<file path="config.mk">
export PLATFORM = asap7
export DESIGN_NAME = bcd_display_scan
export DESIGN_NICKNAME = d
export VERILOG_FILES = /design/src/rtl/bcd_disp_pkg.sv /design/src/rtl/bcd_to_seg7.sv /design/src/rtl/bcd_display_scan.sv
export SDC_FILE = /design/constraint.sdc
export NUM_CORES = 1
export LEC_CHECK = 0
export BUFFER_PORTS_ARGS = -buffer_cell BUFx2_ASAP7_75t_R
export CAP_MARGIN = 20
export CORE_MARGIN = 1
export CORE_UTILIZATION = 32
export CORNER = WC
export DETAILED_ROUTE_END_ITERATION = 8
export MAX_ROUTING_LAYER = M5
export PLACE_DENSITY = 0.55
export SYNTH_ARGS = -nofsm -noshare
export SYNTH_HDL_FRONTEND = slang
export SYNTH_SLANG_ARGS = --single-unit
</file>
<file path="constraint.sdc">
# times in ps, capacitances in fF
create_clock -name clk -period 590 [get_ports clk]
set_clock_uncertainty 10 [all_clocks]
set_input_delay 29.5 -clock clk [delete_from_list [all_inputs] [get_ports clk]]
set_output_delay 29.5 -clock clk [all_outputs]
set_load 5 [all_outputs]
</file>
<file path="src/rtl/bcd_disp_pkg.sv">
// Shared constants for the BCD seven-segment scan driver: segment width and
// glyph patterns in {g,f,e,d,c,b,a} order, active-high.
package bcd_disp_pkg;

    localparam int SEG_W = 7;

    localparam logic [SEG_W-1:0] SEG_0    = 7'h3F;
    localparam logic [SEG_W-1:0] SEG_1    = 7'h06;
    localparam logic [SEG_W-1:0] SEG_2    = 7'h5B;
    localparam logic [SEG_W-1:0] SEG_3    = 7'h4F;
    localparam logic [SEG_W-1:0] SEG_4    = 7'h66;
    localparam logic [SEG_W-1:0] SEG_5    = 7'h6D;
    localparam logic [SEG_W-1:0] SEG_6    = 7'h7D;
    localparam logic [SEG_W-1:0] SEG_7    = 7'h07;
    localparam logic [SEG_W-1:0] SEG_8    = 7'h7F;
    localparam logic [SEG_W-1:0] SEG_9    = 7'h6F;
    localparam logic [SEG_W-1:0] SEG_DASH = 7'h40;

endpackage

</file>
<file path="src/rtl/bcd_to_seg7.sv">
// Combinational BCD nibble to seven-segment decoder; non-BCD codes render
// as a dash so a corrupted counter digit is visible rather than misleading.
module bcd_to_seg7
    import bcd_disp_pkg::*;
(
    input  logic [3:0]       nibble,
    output logic [SEG_W-1:0] seg
);

    // Glyph lookup
    always_comb begin
        seg = SEG_DASH;
        case (nibble)
            4'd0:    seg = SEG_0;
            4'd1:    seg = SEG_1;
            4'd2:    seg = SEG_2;
            4'd3:    seg = SEG_3;
            4'd4:    seg = SEG_4;
            4'd5:    seg = SEG_5;
            4'd6:    seg = SEG_6;
            4'd7:    seg = SEG_7;
            4'd8:    seg = SEG_8;
            4'd9:    seg = SEG_9;
            default: seg = SEG_DASH;
        endcase
    end

endmodule

</file>
<file path="src/rtl/bcd_display_scan.sv">
// Time-multiplexed seven-segment scanner: per-frame snapshot of the BCD
// digits, anti-ghost blanking at each slot start and leading-zero blanking.
module bcd_display_scan
    import bcd_disp_pkg::*;
#(
    parameter int NUM_DIGITS   = 4,
    parameter int PRESCALE     = 1000,
    parameter int BLANK_CYCLES = 8
) (
    input  logic                    clk,
    input  logic                    reset,
    input  logic [4*NUM_DIGITS-1:0] digits_in,
    input  logic [NUM_DIGITS-1:0]   dp_in,
    input  logic                    lzb_en,
    output logic [SEG_W-1:0]        seg,
    output logic                    dp,
    output logic [NUM_DIGITS-1:0]   an,
    output logic                    frame_start
);

    localparam int CNT_W = (PRESCALE   > 1) ? $clog2(PRESCALE)   : 1;
    localparam int IDX_W = (NUM_DIGITS > 1) ? $clog2(NUM_DIGITS) : 1;

    logic [CNT_W-1:0]        cnt_r;
    logic [IDX_W-1:0]        idx_r;
    logic [4*NUM_DIGITS-1:0] digits_snap_r;
    logic [NUM_DIGITS-1:0]   dp_snap_r;
    logic                    lzb_snap_r;
    logic [SEG_W-1:0]        seg_r;
    logic                    dp_r;
    logic [NUM_DIGITS-1:0]   an_r;
    logic                    frame_start_r;

    logic [CNT_W-1:0]        cnt_next_s;
    logic [IDX_W-1:0]        idx_next_s;
    logic                    frame_edge_s;
    logic                    show_s;
    logic [3:0]              cur_nib_s;
    logic                    cur_dp_s;
    logic                    suppress_s;
    logic [SEG_W-1:0]        dec_seg_s;
    logic [NUM_DIGITS-1:0]   an_sel_s;

    // Slot counter and digit index advance
    always_comb begin
        cnt_next_s = cnt_r + CNT_W'(1);
        idx_next_s = idx_r;
        if (cnt_r == CNT_W'(PRESCALE - 1)) begin
            cnt_next_s = {CNT_W{1'b0}};
            if (idx_r == IDX_W'(NUM_DIGITS - 1)) begin
                idx_next_s = {IDX_W{1'b0}};
            end else begin
                idx_next_s = idx_r + IDX_W'(1);
            end
        end else begin
            idx_next_s = idx_r;
        end
        frame_edge_s = (idx_r == {IDX_W{1'b0}}) && (cnt_r == {CNT_W{1'b0}});
        show_s       = (cnt_r >= CNT_W'(BLANK_CYCLES));
        an_sel_s     = ~(NUM_DIGITS'(1) << idx_r);
    end

    // Current-slot digit select and leading-zero suppression; scanning from
    // the top digit down tracks whether everything at or above k is zero.
    always_comb begin
        logic all_zero;
        all_zero   = 1'b1;
        cur_nib_s  = 4'h0;
        cur_dp_s   = 1'b0;
        suppress_s = 1'b0;
        for (int k = NUM_DIGITS - 1; k >= 0; k--) begin
            all_zero = all_zero && (digits_snap_r[4*k +: 4] == 4'h0);
            if (IDX_W'(k) == idx_r) begin
                cur_nib_s  = digits_snap_r[4*k +: 4];
                cur_dp_s   = dp_snap_r[k];
                suppress_s = lzb_snap_r && (k != 0) && all_zero;
            end else begin
                cur_nib_s  = cur_nib_s;
            end
        end
    end

    bcd_to_seg7 u_dec (
        .nibble (cur_nib_s),
        .seg    (dec_seg_s)
    );

    // Counters and per-frame input snapshot
    always_ff @(posedge clk) begin
        if (!reset) begin
            cnt_r         <= {CNT_W{1'b0}};
            idx_r         <= {IDX_W{1'b0}};
            digits_snap_r <= {(4*NUM_DIGITS){1'b0}};
            dp_snap_r     <= {NUM_DIGITS{1'b0}};
            lzb_snap_r    <= 1'b0;
        end else begin
            cnt_r <= cnt_next_s;
            idx_r <= idx_next_s;
            if (frame_edge_s) begin
                digits_snap_r <= digits_in;
                dp_snap_r     <= dp_in;
                lzb_snap_r    <= lzb_en;
            end
        end
    end

    // Registered display outputs for the current (idx, cnt) position
    always_ff @(posedge clk) begin
        if (!reset) begin
            seg_r         <= {SEG_W{1'b0}};
            dp_r          <= 1'b0;
            an_r          <= {NUM_DIGITS{1'b1}};
            frame_start_r <= 1'b0;
        end else begin
            frame_start_r <= frame_edge_s;
            if (show_s && !suppress_s) begin
                an_r  <= an_sel_s;
                seg_r <= dec_seg_s;
                dp_r  <= cur_dp_s;
            end else begin
                an_r  <= {NUM_DIGITS{1'b1}};
                seg_r <= {SEG_W{1'b0}};
                dp_r  <= 1'b0;
            end
        end
    end

    assign seg         = seg_r;
    assign dp          = dp_r;
    assign an          = an_r;
    assign frame_start = frame_start_r;

endmodule

</file>
# Word level (Yosys, flattened, before mapping)
# Memory sizes are Yosys's and may differ from the RTL's. A register that Yosys moved wholly into a read port is not among the register bits.
# Index checks and enable logic that the tools add are counted.
classes:
  addsub: 2
  order_cmp: 1
  n_eq_ne: 5
  shift: 1
  n_mux: 13
  n_bitwise: 2
  reduce_logical: 16
ops:
  columns: ["cell", "n"]
  rows:
  - ["$mux W4", 4]
  - ["$logic_not A4 Y1", 3]
  - ["$add A10 B1 Y10 const B", 1]
  - ["$eq A10 B10 Y1 const B", 1]
  - ["$ge A10 B4 Y1 const B", 1]
  - ["$logic_not A10 Y1", 1]
  - ["$mux W1", 8]
  - ["$logic_and A1 B1 Y1", 7]
  - ["$eq A2 B2 Y1 const A", 2]
  - ["$not A4 Y4", 1]
  - ["$shl A1 B2 Y4 const A", 1]
  - ["$add A2 B1 Y2 const B", 1]
  - ["$eq A1 B2 Y1 const A", 1]
  - ["$eq A2 B2 Y1 const B", 1]
  - ["$logic_not A1 Y1", 2]
  - ["$logic_not A2 Y1", 1]
  - ["$mux W2", 1]
  - ["$reduce_and A2 Y1", 1]
  - ["$reduce_or A2 Y1", 1]
  - ["$not A1 Y1", 1]
word_totals:
  ff_bits: 39
  mem_bits_ro: 112
  input_bits: 23
  output_inout_bits: 13
  word_cells: 49
  memories: 1
memory_table:
  columns: ["memory", "depth", "width", "rd", "rd_ports_with_merged_regs", "wr", "line_no", "source"]
  rows:
  - ["(name not given)", 16, 7, 1, 1, 0, "bcd_to_seg7.sv:13", "case (nibble)"]

# Depth between registers and ports, before layout
# Gate-level depths: netlist of the first run.
logic_depth:
  depth_word: 10
  ltp_mapped: 9
  mapped_depth_nobuf: 5

# Hierarchy
# A second synthesis of the first run with hierarchy kept.
unflattened:
  cells_unflattened: 258
  area_unflattened_um2: 32.557
modules_own_cells:
  columns: ["module", "n_inst", "cells_per_inst", "area_per_inst_um2", "seq_area_each_um2"]
  rows:
  - ["bcd_display_scan", 1, 233, 30.283, 13.414]
  - ["bcd_to_seg7", 1, 25, 2.274, 0.000]

# Least setup slack after synthesis of the first run
# Ideal clock, no wire load.
synth_path:
  kind: "register -> register"
  startpoint: "register idx_r[0]"
  endpoint: "register seg_r[5], in the netlist seg[5]"
  setup_ps: 26.9
  arrival_ps: 396.5
  required_time_ps: 553.1
  path_slack_ps: 156.7
  stages_incl_launch_ff: 9
  path_buffers: 3
  period_less_slack_ps: 433.3
  path_cell_list: "DFFHQNx1 -> BUFx6f -> NAND2x1 -> OA211x2 -> OR4x1 -> BUFx6f -> OAI21x1 -> OA211x2 -> BUFx6f"
synth_between:
  elab_chain_cells: 9
  elab_cells_between_ends: 16
  cone_classes: "eq/ne: 3; mux: 8; reduce/logical: 5"
synth_rtl:
  columns: ["element", "line_no", "source"]
  rows:
  - ["from (decl)", "bcd_display_scan.sv:25", "logic [IDX_W-1:0] idx_r;"]
  - ["from (signal assigned)", "bcd_display_scan.sv:92", "idx_r <= {IDX_W{1'b0}};"]
  - ["from (signal assigned)", "bcd_display_scan.sv:98", "idx_r <= idx_next_s;"]
  - ["$eq A2 B2 Y1", "bcd_display_scan.sv:73", "if (IDX_W'(k) == idx_r) begin"]
  - ["$mux W1 (4 in a row)", "bcd_display_scan.sv:73", null]
  - ["$logic_not A1 Y1", "bcd_display_scan.sv:116", "if (show_s && !suppress_s) begin"]
  - ["$logic_and A1 B1 Y1", "bcd_display_scan.sv:116", null]
  - ["$reduce_and A2 Y1 (no source line)", null, null]
  - ["$logic_not A1 Y1 (no source line)", null, null]
  - ["to (decl)", "bcd_display_scan.sv:29", "logic [SEG_W-1:0] seg_r;"]
# Parallel ways exist; a longest one is shown, timed or not.
# A chain may end at the register's enable or synchronous reset.

# Worst setup path in the final report of the first run
layout_path:
  startpoint: "register idx_r[1]"
  endpoint: "register seg_r[3], in the netlist seg[3]"
# The elaborated chain is that of the path after synthesis.

==> results of run 1 <==
## stage by stage
stage	total power [W]	cell area (um^2)	utilization, %
floorplan	0.000118	33.3	-
global route	0.000166	38.7	38.2
finish	0.000161	38.7	38.2
CTS	0.000162	38.7	38.1
global placement	0.000117	35.1	34.6
detailed placement	0.000117	35.1	34.6
## worst max-delay path by stage
stage,to,depth (start not counted)
after global routing,seg[3],5
after CTS,seg[3],5
after floorplan,seg[5],8
after detailed placement,seg[3],5
after global placement,seg[3],5
final,seg[3],5
## metal layers
| layer | vias to the layer above | track usage (%) | share of wire (%) |
|---|---|---|---|
| M1 | 944 | - | - |
| M2 | 1172 | 10.7 | 45 |
| M3 | 89 | 9.02 | 45 |
| M4 | 20 | 1.50 | 5.8 |
| M5 | 0 | 1.63 | 4.2 |
| M6 | 0 | - | 0 |
| M7 | - | - | 0 |
## logic make-up after synthesis
family / share of synthesized area [%]
DFF: 40.2
AOI/OAI and AO/OA: 22.8
buffers and inverters: 13.3
xor gates and xnor gates: 1.92
and+or+nand+nor: 21.8
## power breakdown
group	switching (W)	total [W]	internal, W
logic	0.0000152	0.0000345	0.0000191
registers	0.00000387	0.0000829	0.0000789
clock network	0.0000221	0.0000435	0.0000214
total	0.0000411	0.000161	0.000119
## sequential cells by signal, indices dropped and copies added (netlist names)
| signal | flops |
|---|---|
| an | 4 |
| cnt_r | 10 |
| digits_snap_r | 16 |
| dp | 1 |
| dp_snap_r | 4 |
| frame_start | 1 |
| idx_r | 2 |
| lzb_snap_r | 1 |
| seg | 7 |
## synthesized netlist by cell type, drive strengths merged
cell    instances
AND2            8
AND3            9
AND4            5
AND5            2
AO21           15
AO211           3
AOI21           3
AOI211          2
BUF            37
DFFHQN         46
INV            25
NAND2          30
NOR2            4
NOR3            1
OA21            5
OA211          31
OAI21           4
OAI22           2
OR2             5
OR3             8
OR4             4
OR5             2
XNOR2           1
XOR2            3
## cell usage in the layout, fill, tap and decap left out
| cell | instances |
|---|---|
| NAND2x2 | 1 |
| AO21x1 | 15 |
| OR5x1 | 2 |
| OA211x2 | 31 |
| INVx3 | 1 |
| AND4x1 | 4 |
| XNOR2x2 | 1 |
| AND5x1 | 2 |
| INVx8 | 1 |
| OAI22x1 | 2 |
| XOR2x2 | 3 |
| OA21x2 | 5 |
| DFFHQNx1 | 46 |
| AOI21x1 | 3 |
| BUFx24 | 1 |
| AO211x2 | 3 |
| NAND2x1 | 29 |
| OR2x2 | 4 |
| OR4x1 | 3 |
| AND2x2 | 8 |
| OR2x4 | 1 |
| AND4x2 | 1 |
| NOR2x1 | 4 |
| AND3x1 | 9 |
| AOI211x1 | 2 |
| OAI21x1 | 4 |
| OR4x2 | 1 |
| BUFx2 | 81 |
| INVx1 | 23 |
| NOR3x1 | 1 |
| BUFx3 | 1 |
| OR3x1 | 8 |
## worst max-delay path, cell delays in order (launching register included)
cell,delay (ps)
DFFHQNx1,160
INVx8,34
OA211x2,81
OR4x1,96
NAND2x1,28
AND4x2,53
## layout make-up
type | instances | area, um^2
Tap cell | 74 | 2.16
Inverter | 25 | 1.22
Multi-Input combinational cell | 147 | 15.5
Timing Repair Buffer | 76 | 5.55
Sequential cell | 46 | 13.4
Clock buffer | 7 | 0.875
Fill cell | 497 | 62.7
## what timing repair did
item,in CTS,in global routing
hold endpoints to repair,21,1
setup buffers,0,0
hold buffers,37,1
==> results.md, run 1 <==
* Max Fanout on Critical Path at 10
* Clk Latency, worst-skew pair at 83 ps
* Detailed Routing Iterations Pass 1 at 4
* Setup TNS at 0 ps
* Worst Reg2Reg Path Length in Cells at 5
* Post-synth cell types at 33
* Tmin final at 489 ps
* GRT overflow at 0
* Area Growth Syn to Fin at 16.1%
* WL M4 at 33 um
* DRC at 0
* Fin. max-slew vios at 0
* Pre-CTS setup slack at 112 ps
* Final worst slack at 101 ps
* Worst Hold Path Cells at 2
* CTS max path bufs at 2
* Detail Route Antenna Nets at 0
* Synthesized area at 33.3 um^2
* PwrDens at 4160 nW/um^2
* Post-synthesis sequential area ratio at 40.2%
* Hold path startpoint: reset
* Port buffer count at 35
* Die ar. at 149 um^2
* Fin crit share at 82.9%
* Crit path launch: idx_r[1]
* Reg clk slew, reported paths at 63 ps
* Leakage power at 463 nW
* Worst-margin pin slew at 210 ps
* CTS resizes at 0
* Hold Crit Class: in -> reg
* CTS tree: done
* Final Hold Viols at 0
* Synth top area share at 40.2%
* Chip height at 12.2 um
* WP data arrival at 539 ps
* Avg Cell Area, Syn at 0.131 um^2
* First-pass GRT wire length at 906 um
* Worst r2r src: idx_r[1]
* F_max at 2050 MHz
* Max IR drop VDD at 1220 uV
* Worst Setup Start Kind: flip-flop
* Tot GR Track Use at 6.07%
* H-tree levels at 2
* Final std cells w/o fill at 375
* Mapped Nets at 278
* Crit Path Class: reg -> reg
* Maxcap violations at 0
* Min-Delay Endpoint: cnt_r[2]
* Yosys warns at 1
* Cell taking the most area after synthesis: DFFHQNx1
* CP Capture Type: flip-flop
* TritonCTS Sinks at 46
* Yosys reg bits at 46
* RSZ-0062 raised after global routing: false
* M2 WL at 258 um
* Synth Instances at 255
* Worst path required time at 640 ps
* Routability cong. at 0.572
* IO Pins at 36
* Share of layout cells above drive strength 1 at 47.8%
* Iteration-0 DRC Markers at 82
* CTS Buf Count at 5
* Slew margin rel. at 34.4%
* Wire length on M3 at 255 um
* Largest cells by area after synthesis: DFFHQNx1 (40%), OA211x2 (11%), NAND2x1 (7.6%)
* Antenna diodes at 0
* FF-to-FF End: seg[3]
* Die W at 12.2 um
* R2R Setup Slk at 101 ps
* WHS at 4.30 ps
* Vias in the first global route at 2089
* Via-to-Cell Ratio at 5.93
* CTS root buf: BUFx2
* Average wire per standard cell at 1.53 um
* Core area at 101 um^2
* Largest net degree at the start of global routing at 34
* Dpl hpwl at 414 um
* Initial Util at 32.9%
* Routed via count at 2225
* Outcome: finished, final reports clean
* FP Rows at 37
* Final WL at 572 um
* Nets at 324
* Inst Count DP at 330
* Final setup viols at 0
Power figures use the tool's default switching activity.
==> run 2, diff against run 1 <==
--- a/config.mk
+++ b/config.mk
@@ -5,6 +5,7 @@
 export SDC_FILE = /design/constraint.sdc
 export NUM_CORES = 1
 export LEC_CHECK = 0
+export ABC_AREA = 1
 export BUFFER_PORTS_ARGS = -buffer_cell BUFx2_ASAP7_75t_R
 export CAP_MARGIN = 20
 export CORE_MARGIN = 1
==> constraint.sdc (replaced) <==
# times in ps, capacitances in fF
create_clock -name clk -period 505 [get_ports clk]
set_clock_uncertainty 10 [all_clocks]
set_input_delay 25.25 -clock clk [delete_from_list [all_inputs] [get_ports clk]]
set_output_delay 25.25 -clock clk [all_outputs]
set_load 5 [all_outputs]
==> run 2 against run 1 <==
  * Synthesized area rose by 11%
  * Sequential power rose by 12%
  * Clock-buffer cell count fell by 1
  * Utilization rose by 0.56 points
  * Sequential cell count did not move
  * Die area rose by 9.1%
  * Synthesized cell count rose by 26%
  * Sequential share of layout area fell by 3.9 points
  * Combinational power fell by 6.1%
  * Register-to-register slack got worse by 58 ps
  * Wire length rose by 8.7%
  * Maximum frequency rose by 5.9%
  * Critical endpoint is now seg[2]
==> results.md, run 2 <==
* Routed via count at 2573
* CTS tree: done
* Synth cell count leaders: INVx1 (67), DFFHQNx1 (46), AOI21x1 (37)
* Most frequent cells in the layout: INVx1 (66), BUFx2 (64), DFFHQNx1 (46), AOI21x1 (37), NAND2x1 (28)
* Finished Cell Area at 43.6 um^2
* Setup bufs post-CTS at 0
* RSZ-0062 raised after global routing: false
* CTS root buf: BUFx4
* WP data arrival at 512 ps
* Final Hold Viols at 0
* Worst path required time at 556 ps
* Synth async-reset ratio at 0%
* TritonCTS Sinks at 46
* Final setup viols at 0
* Share of layout cells above drive strength 1 at 25.9%
* Leakage power at 510 nW
* Largest register FFs at 16
* Hold buffers post-CTS at 23
* Most common cell after layout, fill and taps aside: INVx1
* H-tree levels at 2
* Final WL at 622 um
* Largest cells by area after synthesis: DFFHQNx1 (36%), AOI21x1 (12%), INVx1 (7.9%)
* Worst Setup Start Kind: flip-flop
* CP Capture Type: flip-flop
* Nets at 404
* DRC at 0
* Fin. max-slew vios at 0
* Clk Latency, worst-skew pair at 83 ps
* Average wire per standard cell at 1.35 um
* Synth Instances at 322
* Die W at 12.7 um
* Yosys warns at 1
* Cell taking the most area after synthesis: DFFHQNx1
* F_max at 2170 MHz
* Crit Path Class: reg -> reg
* Core area at 113 um^2
* Dpl hpwl at 493 um
* Iteration-0 DRC Markers at 55
* Post-synth cell types at 24
* Vias in the first global route at 2524
* Max IR drop VDD at 1310 uV
* Post-synthesis sequential area ratio at 36.3%
* Tot GR Track Use at 6.37%
* Worst-margin pin slew at 145 ps
* First-pass GRT wire length at 1.06 mm
* Antenna diodes at 0
* Maxcap violations at 0
* FP Rows at 39
* Mapped Nets at 345
* Most common flop cell mapped by yosys: DFFHQNx1
* CTS max path bufs at 2
* Setup TNS at 0 ps
* Area of the multi-input gates at 19.0 um^2
* Outcome: finished, final reports clean
* Tmin final at 461 ps
* Reg clk slew, reported paths at 40 ps
* CTS resizes at 0
* Via-to-Cell Ratio at 5.59
* Reg area at 13.4 um^2
* Placed cell area at 41.2 um^2
* FILL cells at 598
* Biggest register: digits_snap_r
* Area Growth Syn to Fin at 18.0%
* Detail Route Antenna Nets at 0
* CTS Buf Count at 5
* Fin crit share at 91.4%
* Routability cong. at 0.565
* Hold Crit Class: in -> reg
* Yosys reg bits at 46
* IO Pins at 36
* Synth top area share at 36.3%
* Die ar. at 163 um^2
* Initial Util at 32.8%
* Max Fanout on Critical Path at 9
* Chip height at 12.7 um
* PwrDens at 3920 nW/um^2
* Largest net degree at the start of global routing at 23
* Port buffer count at 35
* Most common cell in the netlist: INVx1
* Avg Cell Area, Syn at 0.115 um^2
* Slew margin rel. at 54.8%
* Synthesized area at 37.0 um^2
* GRT overflow at 0
* Detailed Routing Iterations Pass 1 at 3
run 2: worst max-delay path, cell delays in order (launching register included):
cell      delay [ps]
DFFHQNx1         142
BUFx2             77
NOR2x1            30
AOI21x1           20
INVx1             21
AOI21x1           68
NAND2x2           44
AOI21x1           25
run 2: power breakdown:
group	internal [W]	leakage, nW	total [W]	switching, W
logic	0.0000147	373	0.0000324	0.0000174
registers	0.0000896	125	0.0000925	0.00000275
clock network	0.0000182	12.3	0.0000459	0.0000277
total	0.000122	510	0.000171	0.0000479
run 2: final cells by class:
class	instances	area share, %
well taps	78	5.21
clock buffers	6	1.44
inverters	73	7.62
repair buffers	65	11.0
flip-flops and latches	46	30.7
multi-input cells	190	43.6
clock inverters	2	0.334
run 2: final timing paths:
check | from | to | slack, ps | cells after the start
setup reg to reg | idx_r[0] | seg[2] | 44 | 7
setup / recovery | idx_r[0] | seg[2] | 44 | 7
hold reg to reg | dp_snap_r[0] | dp_snap_r[0] | 87 | 2
hold / removal | dp_in[3] | dp_snap_r[3] | 0.7 | 5
run 2: routing by layer:
metal  vias to the layer above  GRT usage [%]  wire [um]
M1                        1129              -          -
M4                          33           1.43         26
M5                           0           1.63         25
M2                        1343           10.8        259
M6                           0              -          0
M3                          68           9.96        310
M7                           -              -          0
run 2: logic make-up (layout without fill, tap and decap cells):
family                    after synthesis  count (layout)  synth area share [%]
and+or+nand+nor                       109             109                  27.8
xor gates and xnor gates                1               1                 0.434
buffers and inverters                  86             146                  12.3
DFF                                    46              46                  36.3
AOI/OAI and AO/OA                      80              80                  23.2
run 2: through the flow:
step                power [W]  setup slack [ps]  hold WS (ps)  util [%]  cells
floorplan            0.000122               121          19.2         -    322
global placement     0.000126              55.0          57.8      36.6    429
detailed placement   0.000126              51.1          56.5      36.6    429
CTS                  0.000172              45.8         0.156      38.7    460
global route         0.000176              25.5          1.65      38.7    460
finish               0.000171              43.6         0.741      38.7    460
==> run 3, diff against run 2 <==
--- a/config.mk
+++ b/config.mk
@@ -14,6 +14,8 @@
 export DETAILED_ROUTE_END_ITERATION = 8
 export MAX_ROUTING_LAYER = M5
 export PLACE_DENSITY = 0.55
+export RECOVER_POWER = 25
+export SLEW_MARGIN = 10
 export SYNTH_ARGS = -nofsm -noshare
 export SYNTH_HDL_FRONTEND = slang
 export SYNTH_SLANG_ARGS = --single-unit
==> run 3 against run 2 <==
  * Clock-buffer cell count stayed put
  * Non-clock buffer count unchanged
  * Cell area about the same
  * Sequential share of layout area hardly changed
  * Via count stayed put
  * Clock power is essentially flat
  * Setup slack barely moved
  * Global-route usage stayed put
  * Highest routed layer unchanged
==> results.md, run 3 (synthesis results as in run 2) <==
* RSZ-0062 raised after global routing: false
* CP Capture Type: flip-flop
* Share of layout cells above drive strength 1 at 25.7%
* Setup bufs post-CTS at 0
* Placed cell area at 41.2 um^2
* Detailed Routing Iterations Pass 1 at 3
* Fin. max-slew vios at 0
* GRT overflow at 0
* Antenna diodes at 0
* CTS Buf Count at 5
* Final WL at 622 um
* Worst-margin pin slew at 232 ps
* Utilization after layout at 38.7%
* WL M4 at 26 um
* IO Pins at 36
* Largest register FFs at 16
* WP data arrival at 512 ps
* Final setup viols at 0
* Average wire per standard cell at 1.35 um
* Routed via count at 2573
* Hold Crit Class: in -> reg
* Total Power at 0.000171 W
* CTS resizes at 0
* Chip height at 12.7 um
* Initial Util at 32.8%
* CTS tree: done
* First-pass GRT wire length at 1.06 mm
* Fin crit share at 91.4%
* Reg clk slew, reported paths at 40 ps
* Port buffer count at 35
* Outcome: finished, final reports clean
* WHS at 0.741 ps
* PwrDens at 3920 nW/um^2
* Clk Latency, worst-skew pair at 83 ps
* Most frequent cells in the layout: INVx1 (67), BUFx2 (64), DFFHQNx1 (46), AOI21x1 (37), NAND2x1 (28)
* M3 usage at 9.96%
* Tot GR Track Use at 6.37%
* Max IR drop VDD at 1310 uV
* Dpl hpwl at 493 um
* Slowest cell delay on critical path at 142 ps
* Iteration-0 DRC Markers at 55
* Cells along the critical path: BUFx2 > NOR2x1 > AOI21x1 > INVx1 > AOI21x1 > NAND2x2 > AOI21x1
* TritonCTS Sinks at 46
* H-tree levels at 2
* Worst path required time at 556 ps
* Tmin final at 461 ps
* Most common cell after layout, fill and taps aside: INVx1
* Leakage power at 509 nW
* DRC at 0
* M4 GRT Util at 1.43%
* Max Fanout on Critical Path at 9
* Slowest cell on the critical path: DFFHQNx1
* CTS root buf: BUFx4
* Top delay family on crit path: flip-flops
* Nets at 404
* M2 GRT Util at 10.8%
* Die W at 12.7 um
* Routability cong. at 0.565
* Area Growth Syn to Fin at 17.9%
* Final Hold Viols at 0
* Largest net degree at the start of global routing at 23
* Worst Hold Path Cells at 5
* F_max at 2170 MHz
* Via-to-Cell Ratio at 5.59
* Die ar. at 163 um^2
* Biggest register: digits_snap_r
* FP Rows at 39
* Crit Path Class: reg -> reg
* Busiest grt layer: M2
* Wire length on M3 at 310 um
* Core area at 113 um^2
* CTS max path bufs at 2
* Worst Reg2Reg Path Length in Cells at 7
* Worst Setup Start Kind: flip-flop
* Vias in the first global route at 2524
* Maxcap violations at 0
* M2 WL at 259 um
* Detail Route Antenna Nets at 0
* Finished Cell Area at 43.6 um^2
* Slew margin rel. at 27.5%
* CP most frequent cell: AOI21x1
* Worst path bufs/invs at 2
* Worst path depth at 7
* Setup TNS at 0 ps
[run 3: cell types whose count changed in the layout (fill, tap and decap cells not counted)]
cell and change:
INVx1 +1, INVx2 -1
[run 3: worst paths after layout]
kind,from,end,slack (ps)
max,idx_r[0],seg[2],44
min reg2reg,dp_snap_r[0],dp_snap_r[0],87
min,dp_in[3],dp_snap_r[3],0.7
max reg2reg,idx_r[0],seg[2],44
[run 3: tightest hold or removal path, stage by stage]
cell and delay [ps]:
BUFx2 23, BUFx2 26, INVx1 10, OR3x1 22
AOI21x1 13
[run 3: where the power goes]
part	internal [W]	leakage [nW]	switching [W]
logic	0.0000148	372	0.0000173
registers	0.0000896	125	0.00000275
clock network	0.0000182	12.3	0.0000277
[run 3: area by class of cell]
cell class	count	area (um^2)
Sequential cell	46	13.4
Timing Repair Buffer	65	4.81
Clock inverter	2	0.146
Tap cell	78	2.27
Clock buffer	6	0.627
Fill cell	599	69.0
Inverter	73	3.31
Multi-Input combinational cell	190	19.0
[run 3: per-layer routing]
layer	vias to the layer above	share of wire (%)
M1	1129	-
M2	1343	42
M3	68	50
M4	33	4.2
M5	0	4.0
M6	0	0
M7	-	0
[run 3: metrics by stage]
stage | std cells | setup slack, ps
final | 460 | 43.6
after global routing | 460 | 25.5
after CTS | 460 | 45.8
after detailed placement | 429 | 51.1
after global placement | 429 | 55.0
after floorplan | 322 | 121
[run 3: repair_timing]
| action | CTS | global route |
|---|---|---|
| hold buffers | 23 | 0 |
| hold endpoints to repair | 22 | 0 |
| setup endpoints to repair | 0 | 0 |
